**src/rtl/pipeline_pkg.sv**
```systemverilog
// Shared types and constants for the 4-stage pipeline front end.
package pipeline_pkg;

  localparam int INSTR_W_DEF = 8;
  localparam int PC_W_DEF    = 8;

  // Top two bits of each instruction select the operation in the control unit.
  localparam logic [1:0] OP_MOVI = 2'b00;
  localparam logic [1:0] OP_SLL  = 2'b01;
  localparam logic [1:0] OP_JMP  = 2'b11;

  // Fetch FSM encoding, also visible on the debug port of fetch_stage.
  typedef enum logic [1:0] {
    F_REQ  = 2'd0,
    F_WAIT = 2'd1,
    F_HOLD = 2'd2
  } fetch_state_e;

endpackage

```
**src/rtl/fetch_skid_buf.sv**
```systemverilog
// One-entry {instr, pc} buffer that catches a fetch response arriving
// while decode is stalled and the IF/ID register is still occupied.
module fetch_skid_buf
  import pipeline_pkg::*;
#(
  parameter int INSTR_W = INSTR_W_DEF,
  parameter int PC_W    = PC_W_DEF
) (
  input  logic               clk,
  input  logic               reset,
  input  logic               load_i,
  input  logic               unload_i,
  input  logic               clear_i,
  input  logic [INSTR_W-1:0] instr_i,
  input  logic [PC_W-1:0]    pc_i,
  output logic               valid_o,
  output logic [INSTR_W-1:0] instr_o,
  output logic [PC_W-1:0]    pc_o
);

  logic               valid_q;
  logic [INSTR_W-1:0] instr_q;
  logic [PC_W-1:0]    pc_q;

  // Clear (redirect) wins over load, load wins over unload.
  always_ff @(posedge clk) begin
    if (reset) begin
      valid_q <= 1'b0;
      instr_q <= '0;
      pc_q    <= '0;
    end else if (clear_i) begin
      valid_q <= 1'b0;
    end else if (load_i) begin
      valid_q <= 1'b1;
      instr_q <= instr_i;
      pc_q    <= pc_i;
    end else if (unload_i) begin
      valid_q <= 1'b0;
    end
  end

  assign valid_o = valid_q;
  assign instr_o = instr_q;
  assign pc_o    = pc_q;

endmodule

```
**src/rtl/fetch_stage.sv**
```systemverilog
// Instruction fetch stage plus IF/ID pipeline register.
//
// Memory handshake: a request is accepted in the cycle where imem_req and
// imem_gnt are both high; at most one request is outstanding, and its
// response is the first imem_rvalid seen while in WAIT. rvalid outside WAIT
// is ignored. Decode handshake: ifid_valid marks a live instruction and
// id_stall=1 means decode did not take it, so the register must hold.
module fetch_stage
  import pipeline_pkg::*;
#(
  parameter int              INSTR_W  = INSTR_W_DEF,
  parameter int              PC_W     = PC_W_DEF,
  parameter logic [PC_W-1:0] RESET_PC = '0
) (
  input  logic               clk,
  input  logic               reset,
  output logic               imem_req,
  output logic [PC_W-1:0]    imem_addr,
  input  logic               imem_gnt,
  input  logic               imem_rvalid,
  input  logic [INSTR_W-1:0] imem_rdata,
  input  logic               id_stall,
  input  logic               redirect_valid,
  input  logic [PC_W-1:0]    redirect_pc,
  output logic               ifid_valid,
  output logic [INSTR_W-1:0] ifid_instr,
  output logic [PC_W-1:0]    ifid_pc,
  output logic [1:0]         ifid_opcode,
  output logic [1:0]         dbg_state
);

  localparam logic [1:0] ST_REQ  = F_REQ;
  localparam logic [1:0] ST_WAIT = F_WAIT;
  localparam logic [1:0] ST_HOLD = F_HOLD;

  logic [1:0]         state_q, state_d;
  logic [PC_W-1:0]    pc_q, pc_d;
  logic [PC_W-1:0]    fetch_pc_q, fetch_pc_d;
  logic               drop_q, drop_d;
  logic               ifid_valid_q, ifid_valid_d;
  logic [INSTR_W-1:0] ifid_instr_q, ifid_instr_d;
  logic [PC_W-1:0]    ifid_pc_q, ifid_pc_d;

  logic               skid_load, skid_unload, skid_clear;
  logic               skid_valid;
  logic [INSTR_W-1:0] skid_instr;
  logic [PC_W-1:0]    skid_pc;
  logic               slot_free;

  fetch_skid_buf #(
    .INSTR_W (INSTR_W),
    .PC_W    (PC_W)
  ) u_skid (
    .clk      (clk),
    .reset    (reset),
    .load_i   (skid_load),
    .unload_i (skid_unload),
    .clear_i  (skid_clear),
    .instr_i  (imem_rdata),
    .pc_i     (fetch_pc_q),
    .valid_o  (skid_valid),
    .instr_o  (skid_instr),
    .pc_o     (skid_pc)
  );

  // IF/ID can take new data if empty or decode consumes the current entry.
  assign slot_free = !ifid_valid_q || !id_stall;

  // Next-state logic: redirect overrides everything, including id_stall.
  always_comb begin
    state_d      = state_q;
    pc_d         = pc_q;
    fetch_pc_d   = fetch_pc_q;
    drop_d       = drop_q;
    ifid_valid_d = ifid_valid_q;
    ifid_instr_d = ifid_instr_q;
    ifid_pc_d    = ifid_pc_q;
    skid_load    = 1'b0;
    skid_unload  = 1'b0;
    skid_clear   = 1'b0;

    if (redirect_valid) begin
      pc_d         = redirect_pc;
      ifid_valid_d = 1'b0;
      skid_clear   = 1'b1;
      // A response still in flight must be swallowed before refetching.
      if (state_q == ST_WAIT && !imem_rvalid) begin
        state_d = ST_WAIT;
        drop_d  = 1'b1;
      end else begin
        state_d = ST_REQ;
        drop_d  = 1'b0;
      end
    end else begin
      if (slot_free) ifid_valid_d = 1'b0;
      case (state_q)
        ST_REQ: begin
          if (imem_gnt) begin
            state_d    = ST_WAIT;
            fetch_pc_d = pc_q;
          end
        end
        ST_WAIT: begin
          if (imem_rvalid) begin
            if (drop_q) begin
              drop_d  = 1'b0;
              state_d = ST_REQ;
            end else if (slot_free) begin
              ifid_valid_d = 1'b1;
              ifid_instr_d = imem_rdata;
              ifid_pc_d    = fetch_pc_q;
              pc_d         = pc_q + PC_W'(1);
              state_d      = ST_REQ;
            end else begin
              skid_load = 1'b1;
              pc_d      = pc_q + PC_W'(1);
              state_d   = ST_HOLD;
            end
          end
        end
        ST_HOLD: begin
          if (!id_stall) begin
            ifid_valid_d = skid_valid;
            ifid_instr_d = skid_instr;
            ifid_pc_d    = skid_pc;
            skid_unload  = 1'b1;
            state_d      = ST_REQ;
          end
        end
        default: state_d = ST_REQ;
      endcase
    end
  end

  // State registers with synchronous reset; reset also abandons any response.
  always_ff @(posedge clk) begin
    if (reset) begin
      state_q      <= ST_REQ;
      pc_q         <= RESET_PC;
      fetch_pc_q   <= RESET_PC;
      drop_q       <= 1'b0;
      ifid_valid_q <= 1'b0;
      ifid_instr_q <= '0;
      ifid_pc_q    <= '0;
    end else begin
      state_q      <= state_d;
      pc_q         <= pc_d;
      fetch_pc_q   <= fetch_pc_d;
      drop_q       <= drop_d;
      ifid_valid_q <= ifid_valid_d;
      ifid_instr_q <= ifid_instr_d;
      ifid_pc_q    <= ifid_pc_d;
    end
  end

  assign imem_req    = (state_q == ST_REQ);
  assign imem_addr   = pc_q;
  assign ifid_valid  = ifid_valid_q;
  assign ifid_instr  = ifid_instr_q;
  assign ifid_pc     = ifid_pc_q;
  assign ifid_opcode = ifid_instr_q[INSTR_W-1 -: 2];
  assign dbg_state   = state_q;

endmodule

```
**config.mk**
```make
export PLATFORM = asap7
export DESIGN_NAME = fetch_stage
export DESIGN_NICKNAME = d
export VERILOG_FILES = /design/src/rtl/pipeline_pkg.sv /design/src/rtl/fetch_skid_buf.sv /design/src/rtl/fetch_stage.sv
export SDC_FILE = /design/constraint.sdc
export NUM_CORES = 1
export LEC_CHECK = 0
export ABC_AREA = 1
export ABC_CLOCK_PERIOD_IN_PS = 510
export BUFFER_PORTS_ARGS = -buffer_cell BUFx2_ASAP7_75t_R
export CAP_MARGIN = 0
export CORE_MARGIN = 3
export CORE_UTILIZATION = 35
export CORNER = WC
export DETAILED_ROUTE_END_ITERATION = 6
export GPL_TIMING_DRIVEN = 0
export PLACE_DENSITY = 0.63
export SLEW_MARGIN = 20
export SYNTH_ARGS = -nofsm -noshare
export SYNTH_HDL_FRONTEND = slang
export SYNTH_SLANG_ARGS = --single-unit
```
**constraint.sdc**
```tcl
# times in ps, capacitances in fF
create_clock -name clk -period 510 [get_ports clk]
set_input_delay 102 -clock clk [delete_from_list [all_inputs] [get_ports clk]]
set_output_delay 102 -clock clk [all_outputs]
set_load 1 [all_outputs]
```
Word level (Yosys, flattened, before mapping):

Cells that the tools add are included.

* bits in registers: 53
* latch bits: 0
* memory bits (writable): 0
* memory bits (read-only): 0
* output and inout port bits: 30
* word-level logic and storage cells: 84
* memories kept: 0

* add/subtract/negate cells: 1
* multiply operators: 0
* divide/modulo/power cells: 0
* order comparisons: 0
* equal/unequal tests: 10
* shift-type cells: 0
* muxes and demuxes: 43
* bitwise operators: 2
* reductions and logical operators: 18

Operators by type and width (number)
* $mux 8: 12
* $pmux 8 s2: 2
* $mux 1: 21
* $mux 2: 6
* $ne 2x2->1 const B: 5
* $reduce_and 3->1: 3
* $add 8x1->8 const B: 1
* $reduce_bool 2->1: 4
* $ne 3x3->1 const B: 2
* $pmux 2 s3: 1
* $reduce_and 6->1: 1
* $reduce_and 2->1: 2
* $reduce_or 2->1: 2
* $logic_not 1->1: 3
* $ne 3x1->1 const B: 1
* $eq 2x1->1 const B: 1
* $eq 2x2->1 const B: 1
* $logic_not 2->1: 1
* $not 1->1: 2
* $pmux 1 s2: 1
* $logic_and 1x1->1: 1
* $logic_or 1x1->1: 1

Depth between registers and ports, before layout:

Gate-level depths: netlist of the first run.

* word-level depth: 8
* depth in mapped cells: 9

Hierarchy:

From an unflattened synthesis of the first run, not the netlist that was laid out.

* cell total of the unflattened synthesis: 382
* area, all modules: 49.193 µm²

By module, submodules not included
* fetch_stage: instances 1, cells an instance 286, area an instance 34.671 µm²
* fetch_skid_buf: instances 1, cells an instance 96, area an instance 14.522 µm²

Worst setup path after synthesis of the first run:

Ideal clock, no wire load.

* kind: register to register
* start point: register state_q[0], in the netlist dbg_state[0]
* end point: register u_skid.instr_q[5], in the netlist u_skid.instr_o[5]
* setup time: 30.0 ps
* arrival time: 387.8 ps
* setup slack: 92.2 ps
* stages on the path, launching flop included: 10
* period minus slack after synthesis: 417.8 ps
* cells stage by stage: DFFHQNx1 INVx4 NAND2x2 NOR2x2 NAND2x2 NOR2x2 NAND2x2 BUFx6f OAI21x1 NOR2x2

* word-level cells in the longest chain between the ends: 4

Ends and longest elaborated chain
* start: declaration: RTL line fetch_stage.sv:36 `logic [1:0] state_q, state_d;`
* start signal: assignment: RTL line fetch_stage.sv:146 `state_q <= state_d;`
* $eq 2x1->1: RTL line fetch_stage.sv:96 `case (state_q)`
* $mux 1: RTL line fetch_stage.sv:96
* $mux 1: RTL line fetch_stage.sv:82 `if (redirect_valid) begin`
* $reduce_and 2->1 (no source line)
* end signal: assignment: RTL line fetch_skid_buf.sv:35 `instr_q <= instr_i;`
* end: declaration: RTL line fetch_skid_buf.sv:22 `logic [INSTR_W-1:0] instr_q;`

No other way between the ends.
A chain may end at the register's enable or synchronous reset.

Worst setup path after layout of the first run:

* start point: register state_q[1], in the netlist dbg_state[1]
* end point: output dbg_state[1]

RTL lines
* end: declaration: RTL line fetch_stage.sv:29 `output logic [1:0] dbg_state`

No word-level cell between the ends.

==> impl_results.md, run 1 <==
* Cell Count, Final, Fillers Out at 493
* PortBufs at 49
* Fin crit share at 0.912
* Worst relative slew slack at 0.649
* Routed Antenna Nets at 0
* FP Rows at 40
* PD cells at 3830 nW/um^2
* CTS resizes at 0
* Slowest Stage Delay on Critical Path at 117 ps
* Area of the multi-input gates at 23.9 sq um
* Worst R2R Start: dbg_state[1]
* Die H at 17.2 microns
* Synth top cells by count: DFFHQNx1, OAI21x1, NAND2x1, INVx1, NOR2x1
* Post-CTS setup buffers at 0
* First-pass GRT wire length at 1370 microns
* Clk_skew at 6.73 ps
* Post-Synthesis Cell Area at 43.8 sq um
* Routed WL at 874 microns
* CP startpoint kind: register
* M3 WL at 377 microns
* Die area at 296 sq um
* RSZ-0062 raised after global routing: false
* Worst Setup Path Type: reg -> out
* Area Growth Syn to Fin at 15.4%
* Nets@finish at 434
* Die Wd at 17.2 microns
* HP Start: reset
* Crit end category: primary output
* Synth top area share at 0.353
* Critical Path RT at 408 ps
* Worst path arrival time at 363 ps
* Synth Flop Type: DFFHQNx1
* # IOs at 52
* Number of max-cap violations at 0
* Via/cell ratio at 5.84
* Final setup vio count at 0
* Final hold violation count at 0
* Outcome: finished clean
* Hold Path Stages at 2
* Antenna Cells at 0
* Yosys cell types at 24
* Reg clk slew, reported paths at 47 ps
* Reg2reg end: ifid_pc[0]
* Number of global-route vias before repair at 2754
* WL M4 at 77 microns
* Min-Delay Path Class: in -> reg
* Cells after Synth at 356
* H-Tree Depth at 2
* Reg2reg path depth at 8
* CTS tree: done
* Peak supply drop at 0.00144 V
* Fraction of layout instances using a drive strength above 1 at 0.317
* DRT Pass-1 Iters at 4
* Total GRT Usage at 0.0357
* Sequential area share after synthesis at 0.353
* Number of CTS-inserted buffers at 5
* Clock Root Buffer: BUFx4
* Synth warnings at 1
* Yosys top cell by area: DFFHQNx1
* GP Congestion at 0.509
* Synthesized flop and latch total at 53
* DRT M2 WL at 352 microns
* Clk sinks at 53
* Slowest-stage cell, CP: DFFHQNx1
* Fillcell total at 636
* Ys async rst share at 0
* Routed vias at 2881
* Starting DRT DRC Count at 23
* Wirelength per Cell at 1.77 microns
* Initial Utilization at 0.365
* Peak fanout along the critical path at 10
* CP startpoint: dbg_state[1]
* Actual slew at the worst max-slew pin at 112 ps
* Clock Tree Buf Depth at 2
* Hold Path Sink: imem_addr[3]
* Worst reg2reg setup slack at 45 ps
* Setup TNS at 0 ps
* Final HPWL DP at 726 microns
* Pin count of the biggest net entering global routing at 17
* DP Cell Count at 485
* DRC viols at 0
* CP cell instances: INVx1 > BUFx2 > BUFx2
* Total gr overflow at 0
* Min Tclk post-route at 465 ps
* Mapped Nets at 378
* Core ar. at 120 sq um
* Crit-path most repeated cell: BUFx2
* Syn Area/Cell at 0.123 sq um
* Max Clk Rate at 2150 MHz
* Fin. max-slew vios at 0
* Static Leak at 620 nW
* FF/Latch Area at 15.5 sq um
* Most frequent cell after synthesis: DFFHQNx1
* Synth top area cells: DFFHQNx1, OAI21x1, NAND2x1, AOI21x1, NOR2x1
* Hold-fix buffers, CTS at 0
* Clock Latency Late Sink at 85 ps
==> cell usage in the layout, fill, tap and decap left out <==
master and instances:
BUFx2 72, DFFHQNx1 53, OAI21x1 48, NAND2x1 42
INVx1 40, NOR2x1 33, AOI21x1 30, AO21x1 23
AND2x2 19, OA211x2 8, NOR2x2 6, AND3x1 5
BUFx6f 5, BUFx4 5, NAND2x2 4, BUFx3 3
OA21x2 3, AOI22x1 2, XOR2x2 2, OR3x1 2
INVx3 2, INVx4 1, OR4x1 1, NOR3x1 1
NAND3x1 1, AOI221x1 1, BUFx10 1
==> worst max-delay path: cells and delay by family (launching register included) <==
family	cells	cell delay, ps
buffers and inverters	3	162
DFF	1	117
==> metal layers <==
layer | vias to the layer above | share of wire | track usage
M7 | - | 0 | 0
M6 | 0 | 0 | 0
M4 | 39 | 0.088 | 0.0159
M2 | 1481 | 0.40 | 0.0752
M1 | 1245 | - | -
M3 | 116 | 0.43 | 0.0643
M5 | 0 | 0.074 | 0.0201
==> kinds of logic after synthesis <==
group	count (synthesis)	share of synthesized area
AO/OA/AOI/OAI	115	0.293
buffers and inverters	72	0.103
AND/OR/NAND/NOR	114	0.244
flip-flops	53	0.353
XOR/XNOR	2	0.00732
==> worst max path at each step <==
stage                              endpoint  slack (ps)  cells past startpoint
final                          dbg_state[1]          45                      3
after global placement    u_skid.instr_o[5]          53                      9
after CTS                      dbg_state[1]          39                      3
after detailed placement  u_skid.instr_o[6]          49                      9
after floorplan           u_skid.instr_o[5]          92                      9
after global routing             ifid_pc[3]          21                      9
==> where the power goes <==
| group | leakage (nW) | switching, W | internal, W | total, W |
|---|---|---|---|---|
| clock | 14.6 | 0.0000305 | 0.0000217 | 0.0000522 |
| sequential | 138 | 0.00000289 | 0.000101 | 0.000104 |
| combinational | 468 | 0.0000218 | 0.0000157 | 0.0000380 |
| total | 620 | 0.0000552 | 0.000138 | 0.000194 |
==> area by class of cell <==
cell class | instances | area share
multi-input cells | 231 | 0.472
flip-flops and latches | 53 | 0.305
repair buffers | 49 | 0.0706
plain buffers | 31 | 0.0527
well taps | 80 | 0.0461
inverters | 41 | 0.0363
clock buffers | 6 | 0.0141
clock inverters | 2 | 0.00288
==> registers in the layout, summed over array words and instances, names as in the netlist <==
| name | cells |
|---|---|
| dbg_state | 2 |
| drop_q | 1 |
| fetch_pc_q | 8 |
| ifid_instr | 8 |
| ifid_pc | 8 |
| ifid_valid | 1 |
| imem_addr | 8 |
| u_skid.instr_o | 8 |
| u_skid.pc_o | 8 |
| u_skid.valid_o | 1 |
==> per-stage QoR <==
stage	setup WS, ps	cell area [sq um]	power (W)	util	hold slack (ps)
3_3_place_gp	52.9	49.7	0.000146	0.414	92.4
5_1_grt	20.7	50.6	0.000201	0.421	34.7
2_1_floorplan	92.2	43.8	0.000137	-	94.4
6_report	44.6	50.6	0.000194	0.421	37.9
4_1_cts	39.2	50.6	0.000196	0.421	37.5
3_5_place_dp	49.3	49.7	0.000147	0.414	93.3
No activity file was read; power rests on OpenSTA's default activity.
==> run 2: changes to the inputs <==
- CORE_MARGIN: 3 -> default
- GPL_TIMING_DRIVEN: 0 -> default
==> impl_results.md, run 2 (synthesis results as in run 1) <==
* DRT M2 WL at 324 microns (-8.0%)
* Min-Delay Path Class: in -> reg
* Via/cell ratio at 6.00 (+2.7%)
* CP delay by family, top: simple AND/OR/NAND/NOR gates
* H-Tree Depth at 2 (unchanged)
* Static Leak at 574 nW (-7.5%)
* FP Rows at 41 (+2.5%)
* Peak supply drop at 0.00154 V (+7.3%)
* Buf/Inv on CP at 2 (-1)
* Routed WL at 746 microns (-15%)
* Core Util, Final at 0.397 (-0.0244)
* Number of max-cap violations at 0 (unchanged)
* Max Clk Rate at 2160 MHz (+0.46%)
* Slowest-stage cell, CP: DFFHQNx1
* Die area at 174 sq um (-41%)
* Pin count of the biggest net entering global routing at 35 (+18)
* PortBufs at 51 (+4.1%)
* Worst relative slew slack at 0.277 (-0.372)
* Clk sinks at 53 (unchanged)
* Area Growth Syn to Fin at 11.5%
* Total GRT Usage at 0.0543 (+0.0186)
* Min Tclk post-route at 463 ps (-2.14 ps)
* FF/Latch Area at 15.5 sq um (unchanged)
* Number of global-route vias before repair at 2721 (-1.2%)
* Clock Tree Buf Depth at 2 (unchanged)
* Initial Utilization at 0.356 (-0.00890)
* PD cells at 3900 nW/um^2 (+1.8%)
* Clk_skew at 4.89 ps (-1.84 ps)
* Peak fanout along the critical path at 34 (+24)
* Final setup vio count at 0 (unchanged)
* DRC viols at 0 (unchanged)
* CP startpoint kind: register
* Fin crit share at 0.908 (-0.00419)
* CTS tree: done
* Actual slew at the worst max-slew pin at 231 ps (+119 ps)
* Most common cell after layout, fill and taps aside: BUFx2
* Setup TNS at 0 ps (unchanged)
* Die Wd at 13.2 microns (-23%)
* Fillcell total at 635 (-0.16%)
* DRT Pass-1 Iters at 2 (-2)
* Hold-fix buffers, CTS at 0 (unchanged)
* Commonest non-fill, non-tap cells in the layout: BUFx2, DFFHQNx1, OAI21x1
* Post-CTS setup buffers at 0 (unchanged)
* Total gr overflow at 0 (unchanged)
* M3 WL at 348 microns (-7.7%)
* Die H at 13.2 microns (-23%)
* GP Congestion at 0.516 (+1.4%)
* Clock Latency Late Sink at 84 ps (about the same)
* Critical Path RT at 574 ps (+166 ps)
* Final HPWL DP at 574 microns (-21%)
* RSZ-0062 raised after global routing: false
* Number of CTS-inserted buffers at 5 (unchanged)
* Worst path arrival time at 528 ps (+164 ps)
* First-pass GRT wire length at 1250 microns (-8.8%)
* Antenna Cells at 0 (unchanged)
* Outcome: finished clean
* Reg clk slew, reported paths at 43 ps (-4 ps)
* Clock Root Buffer: BUFx4
* Nets@finish at 415 (-4.4%)
* Crit end category: register
* Routed vias at 2851 (-1.0%)
* Fraction of layout instances using a drive strength above 1 at 0.285 (-0.0322)
* CTS resizes at 0 (unchanged)
* Worst Setup Path Type: reg -> reg
* # IOs at 52 (unchanged)
* CP cell instances: INVx4 > NAND2x2 > NOR2x2 > NAND2x2 > NOR2x2 > NAND2x2 > BUFx5 > OAI21x1 > NOR2x2
* Area of the multi-input gates at 23.9 sq um (unchanged)
* Slowest Stage Delay on Critical Path at 114 ps (-3 ps)
* WL M4 at 48 microns (-38%)
* Routed Antenna Nets at 0 (unchanged)
* Starting DRT DRC Count at 40 (+74%)
* Core ar. at 123 sq um (+2.5%)
* Final hold violation count at 0 (unchanged)
* Fin. max-slew vios at 0 (unchanged)
* Wirelength per Cell at 1.57 microns (-11%)
[run 2: layout make-up]
| type | count | area share |
|---|---|---|
| clock buffers | 6 | 0.0146 |
| clock inverters | 1 | 0.00149 |
| inverters | 41 | 0.0379 |
| multi-input cells | 231 | 0.489 |
| flip-flops and latches | 53 | 0.316 |
| well taps | 82 | 0.0489 |
| repair buffers | 61 | 0.0922 |
[run 2: tightest hold or removal path, delay by kind of cell]
family / cells / cell delay, ps
buffers and inverters: 1 / 24
AOI/OAI and AO/OA: 2 / 28
[run 2: through the flow]
step | area, sq um | setup slack (ps) | total power [W] | std cells | hold slack, ps
after floorplan | 43.8 | 92.2 | 0.000137 | 356 | 94.4
after global placement | 48.1 | 65.1 | 0.000144 | 468 | 92.6
after detailed placement | 48.1 | 56.2 | 0.000144 | 468 | 93.3
after CTS | 48.9 | 52.4 | 0.000192 | 475 | 40.5
after global routing | 48.9 | 33.3 | 0.000196 | 475 | 38.1
final | 48.9 | 46.8 | 0.000191 | 475 | 43.2
[run 2: worst paths after layout]
check                 start                end  slack, ps  depth (start not counted)
min          redirect_pc[0]       imem_addr[0]         43                          3
max            dbg_state[0]  u_skid.instr_o[5]         47                          9
min reg2reg      ifid_pc[1]         ifid_pc[1]         92                          3
max reg2reg    dbg_state[0]  u_skid.instr_o[5]         47                          9
[run 2: power breakdown]
group	internal (W)	switching (W)	total [W]
combinational	0.0000140	0.0000214	0.0000358
clock	0.0000211	0.0000301	0.0000512
sequential	0.000101	0.00000271	0.000104
[run 2: layer usage]
layer | share of wire | GRT usage | vias to the layer above
M7 | 0 | 0 | -
M4 | 0.064 | 0.0188 | 28
M6 | 0 | 0 | 0
M5 | 0.032 | 0.0178 | 0
M1 | - | - | 1206
M2 | 0.43 | 0.124 | 1514
M3 | 0.47 | 0.105 | 103
==> run 3: changes to the inputs <==
- PLACE_DENSITY: 0.63 -> default
==> impl_results.md, run 3 (synthesis results as in run 1) <==
* Outcome: finished clean
* Critical Path RT at 574 ps (about the same)
* Pre-CTS WS at 39.1 ps (-17.1 ps)
* Peak fanout along the critical path at 34 (unchanged)
* Starting DRT DRC Count at 25 (-38%)
* Die area at 174 sq um (unchanged)
* Worst path arrival time at 545 ps (+17 ps)
* Clock Tree Buf Depth at 2 (unchanged)
* Core Util, Final at 0.400 (+0.00296)
* Static Leak at 582 nW (+1.4%)
* Crit end category: register
* Fillcell total at 634 (-0.16%)
* HP Start: redirect_pc[0]
* Clock Power Share at 0.315 (+0.046)
* Die Wd at 13.2 microns (unchanged)
* Slowest-stage cell, CP: DFFHQNx1
* Total gr overflow at 0 (unchanged)
* Clk_skew at 5.70 ps (+0.810 ps)
* PortBufs at 51 (unchanged)
* Commonest non-fill, non-tap cells in the layout: BUFx2, DFFHQNx1, OAI21x1
* Number of global-route vias before repair at 2739 (+0.66%)
* Wirelength per Cell at 1.59 microns (+1.4%)
* GP Congestion at 0.507 (-1.7%)
* H-Tree Depth at 2 (unchanged)
* Worst reg2reg setup slack at 29 ps (-18 ps)
* Min Tclk post-route at 481 ps (+17.5 ps)
* DRT Pass-1 Iters at 3 (+1)
* CTS tree: done
* Reg2reg path depth at 9 (unchanged)
* Worst relative slew slack at 0.284 (+0.00748)
* RSZ-0062 raised after global routing: false
* Final setup vio count at 0 (unchanged)
* Antenna Cells at 0 (unchanged)
* PD cells at 4130 nW/um^2 (+6.0%)
* Part of the power in registers at 0.509 (-0.034)
* Routed WL at 758 microns (+1.6%)
* Routed Antenna Nets at 0 (unchanged)
* Via/cell ratio at 5.91 (-1.5%)
* # IOs at 52 (unchanged)
* Peak supply drop at 0.00158 V (+2.5%)
* FP Rows at 41 (unchanged)
* Clock Latency Late Sink at 86 ps (about the same)
* Number of CTS-inserted buffers at 5 (unchanged)
* Logic pwr share at 0.176 (-0.012)
* CTS resizes at 0 (unchanged)
* Reg2reg end: u_skid.instr_o[5]
* Fin crit share at 0.943 (+0.0343)
* Die H at 13.2 microns (unchanged)
* Clock Root Buffer: BUFx4
* Slowest Stage Delay on Critical Path at 126 ps (+12 ps)
* Number of max-cap violations at 0 (unchanged)
* First-pass GRT wire length at 1280 microns (+2.6%)
* Setup TNS at 0 ps (unchanged)
* Most common cell after layout, fill and taps aside: BUFx2
* Worst Setup Path Type: reg -> reg
* Pin count of the biggest net entering global routing at 35 (unchanged)
* Switching Power at 0.0000555 W (+2.4%)
* Final HPWL DP at 574 microns (about the same)
* Final WS setup at 29.3 ps (-17.5 ps)
* Hold-fix buffers, CTS at 0 (unchanged)
* Nets@finish at 415 (unchanged)
* Fraction of layout instances using a drive strength above 1 at 0.287 (+0.00181)
* Clk sinks at 53 (unchanged)
* Reg clk slew, reported paths at 45 ps (+2 ps)
* Routed vias at 2814 (-1.3%)
* Hold Path Sink: imem_addr[0]
* CP cell instances: INVx4 > NAND2x2 > NOR2x2 > NAND2x2 > NOR2x2 > NAND2x2 > BUFx5 > OAI21x1 > NOR2x2
* Internal Pwr Total at 0.000147 W (+8.6%)
* Core ar. at 123 sq um (unchanged)
* DRC viols at 0 (unchanged)
* Final hold violation count at 0 (unchanged)
* Switching share of power at 0.273 (-0.0118)
* Fin. max-slew vios at 0 (unchanged)
* Initial Utilization at 0.356 (unchanged)
* Worst R2R Start: dbg_state[0]
* CP startpoint kind: register
* Actual slew at the worst max-slew pin at 229 ps (-2.39 ps)
* Post-CTS setup buffers at 0 (unchanged)
* Max Clk Rate at 2080 MHz (-3.6%)
* Area Growth Syn to Fin at 12.3%
* Hold Path Stages at 3 (unchanged)
* Total GRT Usage at 0.0555 (+0.00125)
* Min-Delay Path Class: in -> reg
==> run 3: cell types whose count changed in the layout (fill, tap and decap cells not counted) <==
cell	before	now
BUFx10	1	0
BUFx2	59	58
BUFx24	0	1
BUFx3	1	2
BUFx4f	0	1
==> run 3: layout make-up <==
cell class                 instances  area [sq um]  share of cell area
clock buffer                       7          1.06              0.0216
clock inverter                     1        0.0729             0.00148
inverter                          41          1.85              0.0376
multi-input combinational        231          23.9               0.485
sequential                        53          15.5               0.314
tap                               82          2.39              0.0486
timing repair buffer              61          4.52              0.0918
==> run 3: critical path, delay by kind of cell (launching register included) <==
| family | cells | cell delay, ps |
|---|---|---|
| AOI/OAI and AO/OA | 1 | 36 |
| buffers and inverters | 2 | 94 |
| and+or+nand+nor | 6 | 187 |
| DFF | 1 | 126 |
==> run 3: worst max-delay path by stage <==
stage,start,end,slack [ps],cells after the start
floorplan,dbg_state[0],u_skid.instr_o[5],92,9
global placement,dbg_state[0],u_skid.instr_o[5],48,9
detailed placement,dbg_state[0],u_skid.instr_o[5],39,9
CTS,dbg_state[0],u_skid.instr_o[6],29,9
global route,dbg_state[0],u_skid.pc_o[7],8,9
finish,dbg_state[0],u_skid.instr_o[5],29,9
==> run 3: routing by layer <==
layer	wire, microns	track usage	up-vias
M7	0	0	-
M6	0	0	0
M5	24	0.0169	0
M4	57	0.0206	31
M3	349	0.105	114
M2	326	0.130	1462
M1	-	-	1207
==> run 3: power by group through the flow <==
stage	Clock (W)	Combinational (W)	Sequential [W]
2_1_floorplan	0	0.0000298	0.000108
3_3_place_gp	0	0.0000362	0.000108
3_5_place_dp	0	0.0000364	0.000108
4_1_cts	0.0000658	0.0000364	0.000104
5_1_grt	0.0000680	0.0000383	0.000104
6_report	0.0000641	0.0000358	0.000104
==> run 3: through the flow <==
stage	hold WS, ps	power [W]	std cells	area (sq um)
global route	36.8	0.000210	476	49.2
floorplan	94.4	0.000137	356	43.8
CTS	38.7	0.000206	476	49.2
detailed placement	93.2	0.000144	468	48.1
global placement	92.6	0.000144	468	48.1
finish	40.8	0.000204	476	49.2
